`src/rtl/video_address_sequencer.sv`:
```
`default_nettype none
// ============================================================================
//  Module   : video_address_sequencer
//  Brief    : Viewport video RAM address, byte/row-repeat and alpha-row
//             sequencer driven by line/frame/fetch strobes.
//  Revision : 1.0  initial release
// ============================================================================
module video_address_sequencer #(
  parameter int          ADDR_W       = 13,
  parameter int unsigned BASE_ADDR    = 0,
  parameter int          ACTIVE_LINES = 192,
  parameter int          ALPHA_ROWS   = 12
) (
  input  logic              clk,
  input  logic              reset,
  input  logic              frame_start,
  input  logic              line_start,
  input  logic              fetch,
  input  logic              wide,
  input  logic [1:0]        repeat_sel,
  output logic [ADDR_W-1:0] DA,
  output logic [3:0]        alpha_row,
  output logic              rp,
  output logic              line_done,
  output logic              frame_done,
  output logic              overrun
);

  localparam int              c_lc_w   = $clog2(ACTIVE_LINES + 1);
  localparam logic [ADDR_W-1:0] c_base = ADDR_W'(BASE_ADDR);
  localparam logic [c_lc_w-1:0] c_last_line = c_lc_w'(ACTIVE_LINES - 1);
  localparam logic [3:0]        c_last_row  = 4'(ALPHA_ROWS - 1);

  typedef enum logic [1:0] {
    S_WAIT_LINE = 2'd0,
    S_FETCH     = 2'd1,
    S_LINE_END  = 2'd2,
    S_DONE      = 2'd3
  } state_t;

  state_t              state_q;
  logic [ADDR_W-1:0]   da_q;
  logic [ADDR_W-1:0]   line_base_q;
  logic [5:0]          byte_cnt_q;
  logic [5:0]          bytes_q;
  logic [3:0]          rep_q;
  logic [3:0]          rep_cnt_q;
  logic [c_lc_w-1:0]   line_cnt_q;
  logic [3:0]          alpha_row_q;
  logic                rp_q;
  logic                line_done_q;
  logic                frame_done_q;
  logic                overrun_q;

  logic [5:0]          bytes_d;
  logic [3:0]          rep_d;

  // Line mode decoded from the live inputs; only sampled on line_start.
  always_comb begin
    bytes_d = wide ? 6'd32 : 6'd16;
    unique case (repeat_sel)
      2'd0:    rep_d = 4'd1;
      2'd1:    rep_d = 4'd2;
      2'd2:    rep_d = 4'd3;
      default: rep_d = 4'd12;
    endcase
  end

  always_ff @(posedge clk) begin
    if (reset) begin
      state_q      <= S_DONE;
      da_q         <= c_base;
      line_base_q  <= c_base;
      byte_cnt_q   <= '0;
      bytes_q      <= 6'd16;
      rep_q        <= 4'd1;
      rep_cnt_q    <= '0;
      line_cnt_q   <= '0;
      alpha_row_q  <= '0;
      rp_q         <= 1'b0;
      line_done_q  <= 1'b0;
      frame_done_q <= 1'b0;
      overrun_q    <= 1'b0;
    end else begin
      rp_q         <= 1'b0;
      line_done_q  <= 1'b0;
      frame_done_q <= 1'b0;
      if (frame_start) begin
        state_q     <= S_WAIT_LINE;
        da_q        <= c_base;
        line_base_q <= c_base;
        byte_cnt_q  <= '0;
        rep_cnt_q   <= '0;
        line_cnt_q  <= '0;
        alpha_row_q <= '0;
        overrun_q   <= 1'b0;
      end else begin
        unique case (state_q)
          S_WAIT_LINE: begin
            if (line_start) begin
              bytes_q    <= bytes_d;
              rep_q      <= rep_d;
              da_q       <= line_base_q;
              byte_cnt_q <= '0;
              state_q    <= S_FETCH;
            end
          end
          S_FETCH: begin
            // A premature line_start restarts the line rather than counting it.
            if (line_start) begin
              overrun_q  <= 1'b1;
              bytes_q    <= bytes_d;
              rep_q      <= rep_d;
              da_q       <= line_base_q;
              byte_cnt_q <= '0;
            end else if (fetch) begin
              da_q       <= da_q + ADDR_W'(1);
              byte_cnt_q <= byte_cnt_q + 6'd1;
              if (byte_cnt_q == bytes_q - 6'd1) begin
                state_q <= S_LINE_END;
              end
            end
          end
          S_LINE_END: begin
            line_done_q <= 1'b1;
            line_cnt_q  <= line_cnt_q + c_lc_w'(1);
            // >= covers a smaller repeat factor latched after a larger one.
            if (rep_cnt_q >= rep_q - 4'd1) begin
              rep_cnt_q   <= '0;
              line_base_q <= da_q;
            end else begin
              rep_cnt_q <= rep_cnt_q + 4'd1;
              da_q      <= line_base_q;
            end
            if (alpha_row_q == c_last_row) begin
              alpha_row_q <= '0;
              rp_q        <= 1'b1;
            end else begin
              alpha_row_q <= alpha_row_q + 4'd1;
            end
            if (line_cnt_q == c_last_line) begin
              frame_done_q <= 1'b1;
              state_q      <= S_DONE;
            end else begin
              state_q <= S_WAIT_LINE;
            end
          end
          default: begin
          end
        endcase
      end
    end
  end

  assign DA         = da_q;
  assign alpha_row  = alpha_row_q;
  assign rp         = rp_q;
  assign line_done  = line_done_q;
  assign frame_done = frame_done_q;
  assign overrun    = overrun_q;

endmodule
`default_nettype wire

```
`config.mk`:
```
export PLATFORM = ihp-sg13g2
export DESIGN_NAME = video_address_sequencer
export DESIGN_NICKNAME = d
export VERILOG_FILES = /design/src/rtl/video_address_sequencer.sv
export SDC_FILE = /design/constraint.sdc
export NUM_CORES = 1
export LEC_CHECK = 0
export ABC_AREA = 1
export BUFFER_PORTS_ARGS = -buffer_cell sg13g2_buf_2
export CORE_MARGIN = 20
export CORE_UTILIZATION = 45
export CTS_BUF_LIST = sg13g2_buf_4
export DETAILED_ROUTE_END_ITERATION = 10
export SLEW_MARGIN = 30
export SYNTH_ARGS = -nofsm -noshare
export SYNTH_HDL_FRONTEND = slang
export SYNTH_SLANG_ARGS = --single-unit
```
`constraint.sdc`:
```
create_clock -name clk -period 2.04 [get_ports clk]
set_input_delay 0.306 -clock clk [delete_from_list [all_inputs] [get_ports clk]]
set_output_delay 0.306 -clock clk [all_outputs]
set_load 0.005 [all_outputs]
```
==> impl_metrics.env, run 1 <==
export IMPL_grt_setup_unrepaired="no"
export IMPL_grt_pass1_vias=2696
export IMPL_syn_inst=373
export IMPL_die_area_um2=22600
export IMPL_synth_warning_count=1
export IMPL_finalHoldViolCount=0
export IMPL_r2r_slack_ns=0.41
export IMPL_first_pass_iters=4
export IMPL_grt_pass1_wl_mm=15.5
export IMPL_yosysMostFrequentCell="dfrbpq_1"
export IMPL_numCtsBuffers=17
export IMPL_diodes=0
export IMPL_dieWidth_um=150
export IMPL_row_count=28
export IMPL_setup_worst_path_start_class="flip-flop"
export IMPL_vias=2710
export IMPL_cap_violations=0
export IMPL_use_metal3_pct=9.93
export IMPL_busiest_layer="Metal2"
export IMPL_routed_via_density=5.55
export IMPL_yosysTopAreaCell="dfrbpq_1"
export IMPL_drc=0
export IMPL_r2r_end="DA[12]"
export IMPL_p_sw_mw=0.418
export IMPL_slew_viol_final=0
export IMPL_startpoint="DA[0]"
export IMPL_fp_dieH_um=150
export IMPL_grt_usage_pct=6.14
export IMPL_cts_setup_buffers=0
export IMPL_violations="max-fanout violations"
export IMPL_setup_viol=0
export IMPL_p_sw_share_pct=17.6
export IMPL_drt_wirelength_per_cell_um=19.7
export IMPL_place_hpwl_mm=7.37
export IMPL_io_pins=29
export IMPL_reg2reg_depth=8
export IMPL_cp_arrival_ns=1.78
export IMPL_p_seq_share_pct=68.0
export IMPL_cts_tree="built"
export IMPL_power_internal_mw=1.95
export IMPL_antenna_found_initial=0
export IMPL_yosysTopAreaCellShare_pct=52.6
export IMPL_htreeDepth=4
export IMPL_p_comb_share_pct=7.2
export IMPL_core_um2=11600
export IMPL_postCtsHoldBufs=0
export IMPL_synth_area_um2=5490
export IMPL_avgSynthCellArea_um2=14.7
export IMPL_synth_common_cells="59 x dfrbpq_1, 53 x nand2_1, 51 x inv_1, 44 x a21oi_1, 43 x nor2_1"
export IMPL_fmax_ghz=0.612
export IMPL_finalClockSkew_ns=0.00699
export IMPL_syn2layout_area_growth_pct=18.2
export IMPL_cp_required_ns=2.19
export IMPL_clkSlewWorstSetupHoldPaths_ns=0.04
export IMPL_nets=493
export IMPL_hp_class="in2reg"
export IMPL_cts_resized=0
export IMPL_leakagePower_nw=341
export IMPL_grt_overflow_total=0
export IMPL_yosysUniqueCellTypes=28
export IMPL_worst_pin_slew_ns=0.294
export IMPL_grt_max_degree=17
export IMPL_antenna_left=0
export IMPL_crit_type="reg2reg"
export IMPL_min_period_over_period_pct=80.1
export IMPL_status="finished with violations"
export IMPL_cp_end_kind="flip-flop"
export IMPL_synth_area_top_cells="dfrbpq_1 53%, a21oi_1 7.3%, nand2_1 7.0%"
export IMPL_synth_ff_type="dfrbpq_1"
export IMPL_cp_max_fo=8
export IMPL_setup_tns_ns=0
export IMPL_endpoint="DA[12]"
export IMPL_drtIter0Drc=213
export IMPL_globalplace_congestion=0.488
export IMPL_ys_seq_area_share_pct=52.6
export IMPL_drive_above_1_share_pct=10.9
export IMPL_initial_core_util_pct=47.2
export IMPL_n_fill_cell=666
export IMPL_cts_root_buf="buf_4"
export IMPL_powerDensity_nw_per_um2=366
export IMPL_power_frac_clock_pct=24.8
export IMPL_timing_hold_ws_ns=0.184
export IMPL_n_tap_cell=0
export IMPL_ir_drop_mv=4.22
export IMPL_finalCriticalPeriod_ns=1.63
export IMPL_clk_path_buf_depth=2
export IMPL_fanout_violations=1
export IMPL_clk_latency_ns=0.28
export IMPL_ys_ff_latch=59
export IMPL_slew_headroom_pct=88.3
export IMPL_routed_wl_mm=9.62
export IMPL_metal2_usage_pct=15.2
export IMPL_rr_startpoint="DA[0]"
export IMPL_metal4_usage_pct=0.0621
export IMPL_cts_sinks=59
export IMPL_port_buffers=28
==> routing by layer <==
layer   up-vias  wire [µm]  part of all wire, %
Metal3       74       4250                   44
Metal1     1457          -                    -
Metal5        -         18                 0.19
Metal4        2        368                  3.8
Metal2     1177       4980                   52
==> layout by cell type (no fill, tap or decap), drive strengths merged <==
cell and count:
buf 60, dfrbpq 59, tiehi 59, inv 56, nand2 53, nor2 46, a21oi 44, o21ai 32
nor3 29, nand3 9, a22oi 7, nor2b 7, a221oi 5, nand2b 4, xnor2 3, and3 3
nor4 3, nand4 2, and2 2, nand3b 1, xor2 1, mux2 1, a21o 1, or2 1
==> critical path, cell delays in order (launching register included) <==
cell and delay, ns:
dfrbpq_1 0.27, nand3_1 0.19, nor3_2 0.16, nand4_1 0.28, nor3_2 0.23, nand3_1 0.15
nand2b_1 0.07, nand3_1 0.08, a21oi_1 0.08
==> worst min-delay path by stage <==
stage	cells after the start	slack [ns]	start	to
floorplan	2	0.27	byte_cnt_q[0]	byte_cnt_q[0]
global route	2	0.16	repeat_sel[0]	rep_q[0]
CTS	2	0.17	repeat_sel[0]	rep_q[0]
detailed placement	2	0.30	line_base_q[10]	line_base_q[10]
global placement	2	0.29	byte_cnt_q[0]	byte_cnt_q[0]
finish	2	0.18	repeat_sel[0]	rep_q[0]
==> through the flow <==
| stage | std cells | setup slack, ns | instance area (µm²) | util [%] | total power [mW] |
|---|---|---|---|---|---|
| floorplan | 431 | 0.710 | 5910 | - | 1.74 |
| global placement | 466 | 0.558 | 6220 | 53.4 | 1.80 |
| detailed placement | 466 | 0.451 | 6220 | 53.4 | 1.80 |
| CTS | 488 | 0.434 | 6490 | 55.8 | 2.39 |
| global route | 488 | 0.326 | 6490 | 55.8 | 2.47 |
| finish | 488 | 0.405 | 6490 | 55.8 | 2.37 |
==> power groups by stage <==
stage / logic, mW / clock network [mW] / registers (mW)
floorplan: 0.110 / 0 / 1.63
global placement: 0.169 / 0 / 1.63
detailed placement: 0.171 / 0 / 1.63
CTS: 0.171 / 0.607 / 1.61
global route: 0.196 / 0.658 / 1.61
finish: 0.171 / 0.588 / 1.61
==> cell families after synthesis <==
group                     count (synthesis)  share of synthesized area [%]
and+or+nand+nor                         160                           24.2
AOI/OAI and AO/OA                        89                           15.5
DFF                                      59                           52.6
buffers and inverters                    59                           6.14
xor gates and xnor gates                  4                           1.06
muxes                                     1                          0.363
other                                     1                          0.132
==> flip-flops by register name, indices dropped and copies added (netlist names) <==
signal	flops
line_cnt_q	8
bytes_q	2
frame_done	1
line_base_q	13
rp	1
byte_cnt_q	6
line_done	1
alpha_row	4
rep_q	3
rep_cnt_q	4
state_q	2
overrun	1
DA	13
==> area by class of cell <==
type                            count  area, µm²  area share (%)
Tie cell                           59        428            6.60
Clock buffer                       17        247            3.80
Multi-Input combinational cell    254       2260            34.8
Inverter                           51        278            4.28
Sequential cell                    59       2890            44.5
Timing Repair Buffer               43        363            5.59
Clock inverter                      5       27.2           0.419
(Power assumes the default switching activity.)
==> run 2, diff against run 1 <==
--- a/config.mk
+++ b/config.mk
@@ -11,6 +11,7 @@
 export CORE_UTILIZATION = 45
 export CTS_BUF_LIST = sg13g2_buf_4
 export DETAILED_ROUTE_END_ITERATION = 10
+export PLACE_DENSITY = 0.67
 export SLEW_MARGIN = 30
 export SYNTH_ARGS = -nofsm -noshare
 export SYNTH_HDL_FRONTEND = slang
==> constraint.sdc (replaced) <==
create_clock -name clk -period 1.5 [get_ports clk]
set_input_delay 0.225 -clock clk [delete_from_list [all_inputs] [get_ports clk]]
set_output_delay 0.225 -clock clk [all_outputs]
set_load 0.005 [all_outputs]
==> run 2 against run 1 <==
Compared with the run above:
- the run still ends with max-fanout violations unresolved
- critical path depth is the same
- core utilization grew 0.94 points
- sequential share of layout area decreased by 0.73 points
- fmax grew 20%
- first-iteration DRC count is 30% lower
- setup slack worse by 0.27 ns
- critical path type unchanged
- largest cell class unchanged
- largest power group unchanged
==> impl_metrics.env, run 2 (synthesized netlist as in run 1, its figures left out) <==
export IMPL_setup_tns_ns=0
export IMPL_setup_worst_path_start_class="flip-flop"
export IMPL_fp_dieH_um=150
export IMPL_nets=506
export IMPL_first_pass_iters=4
export IMPL_status="finished with violations"
export IMPL_min_period_over_period_pct=90.7
export IMPL_numCtsBuffers=17
export IMPL_grt_setup_unrepaired="no"
export IMPL_metal4_usage_pct=0
export IMPL_antenna_left=0
export IMPL_slew_headroom_pct=88.6
export IMPL_cp_max_fo=6
export IMPL_finalClockSkew_ns=0.00444
export IMPL_drtIter0Drc=149
export IMPL_cpMostUsedCell="nand3_1"
export IMPL_syn2layout_area_growth_pct=20.2
export IMPL_postCtsHoldBufs=0
export IMPL_slew_viol_final=0
export IMPL_cts_tree="built"
export IMPL_design_area_um2=6600
export IMPL_grt_pass1_vias=2696
export IMPL_path_cells="nand3_1 -> nor3_2 -> nand4_1 -> nor3_2 -> nand3_1 -> nand2b_1 -> nand3_1 -> a21oi_1"
export IMPL_drc=0
export IMPL_clk_path_buf_depth=2
export IMPL_antenna_found_initial=0
export IMPL_slowest_delay_ns=0.21
export IMPL_routed_via_density=5.39
export IMPL_worst_pin_slew_ns=0.285
export IMPL_ir_drop_mv=8.03
export IMPL_routed_wl_mm=9.78
export IMPL_core_um2=11600
export IMPL_io_pins=29
export IMPL_finalHoldViolCount=0
export IMPL_reg2reg_depth=8
export IMPL_busiest_layer="Metal2"
export IMPL_diodes=0
export IMPL_metal2_usage_pct=16.1
export IMPL_whs_path_depth=2
export IMPL_cap_violations=0
export IMPL_hp_class="in2reg"
export IMPL_grt_usage_pct=6.34
export IMPL_cts_root_buf="buf_4"
export IMPL_pre_cts_ws_ns=0.0996
export IMPL_clkSlewWorstSetupHoldPaths_ns=0.04
export IMPL_fanout_violations=1
export IMPL_htreeDepth=4
export IMPL_cp_required_ns=1.66
export IMPL_initial_core_util_pct=47.2
export IMPL_grt_max_degree=17
export IMPL_grt_overflow_total=0
export IMPL_powerDensity_nw_per_um2=491
export IMPL_crit_slowest_cell="nor3_2"
export IMPL_cp_end_kind="flip-flop"
export IMPL_grt_pass1_wl_mm=16.0
export IMPL_dieWidth_um=150
export IMPL_row_count=28
export IMPL_drive_above_1_share_pct=11.8
export IMPL_use_metal3_pct=9.99
export IMPL_globalplace_congestion=0.501
export IMPL_clk_latency_ns=0.28
export IMPL_cts_sinks=59
export IMPL_drt_wirelength_per_cell_um=19.5
export IMPL_port_buffers=28
export IMPL_fmax_ghz=0.735
export IMPL_setup_viol=0
export IMPL_die_area_um2=22600
export IMPL_mostFrequentLayoutCells="59 x dfrbpq_1, 59 x tiehi, 56 x inv_1"
export IMPL_finalWorstSetupSlack_ns=0.140
export IMPL_vias=2699
export IMPL_place_hpwl_mm=7.46
export IMPL_finalCriticalPeriod_ns=1.36
export IMPL_leakagePower_nw=337
export IMPL_crit_type="reg2reg"
export IMPL_place_area_um2=6290
export IMPL_violations="max-fanout violations"
export IMPL_n_tap_cell=0
export IMPL_cp_arrival_ns=1.52
[run 2: worst max-delay path, delay by kind of cell, from the launching register on]
kind | cells | cell delay (ns)
simple gates | 7 | 0.98
flops | 1 | 0.20
compound gates | 1 | 0.07
[run 2: per-stage QoR]
stage / instances / hold slack (ns) / utilization [%] / power (mW)
after floorplan: 431 / 0.273 / - / 2.36
after global placement: 476 / 0.289 / 54.1 / 2.45
after detailed placement: 476 / 0.297 / 54.1 / 2.46
after CTS: 498 / 0.0799 / 56.4 / 3.26
after global routing: 501 / 0.0625 / 56.7 / 3.37
final: 501 / 0.0965 / 56.7 / 3.24
[run 2: report_power, final]
part | switching (mW) | internal [mW]
registers | 0.0238 | 2.16
logic | 0.169 | 0.0803
clock network | 0.381 | 0.421
total | 0.574 | 2.67
[run 2: layout make-up]
class                   instances  area (µm²)
clock buffers                  17         247
clock inverters                 5        27.2
fillers                       656        5030
inverters                      51         278
multi-input cells             254        2260
flip-flops and latches         59        2890
tie cells                      59         428
repair buffers                 56         464
[run 2: path summary, 6_finish.rpt]
kind	startpoint	slack [ns]	endpoint
setup reg to reg	DA[1]	0.14	DA[12]
setup / recovery	DA[1]	0.14	DA[12]
hold reg to reg	line_base_q[11]	0.30	line_base_q[11]
hold / removal	repeat_sel[0]	0.1	rep_q[0]
[run 2: layer usage]
metal,share of wire (%),routed length (µm)
Metal5,0,0
Metal4,2.9,279
Metal2,54,5310
Metal3,43,4190
[run 2: what timing repair did]
item,CTS,global route
setup buffers,0,3
gates resized for setup,0,4
setup endpoints to repair,0,17
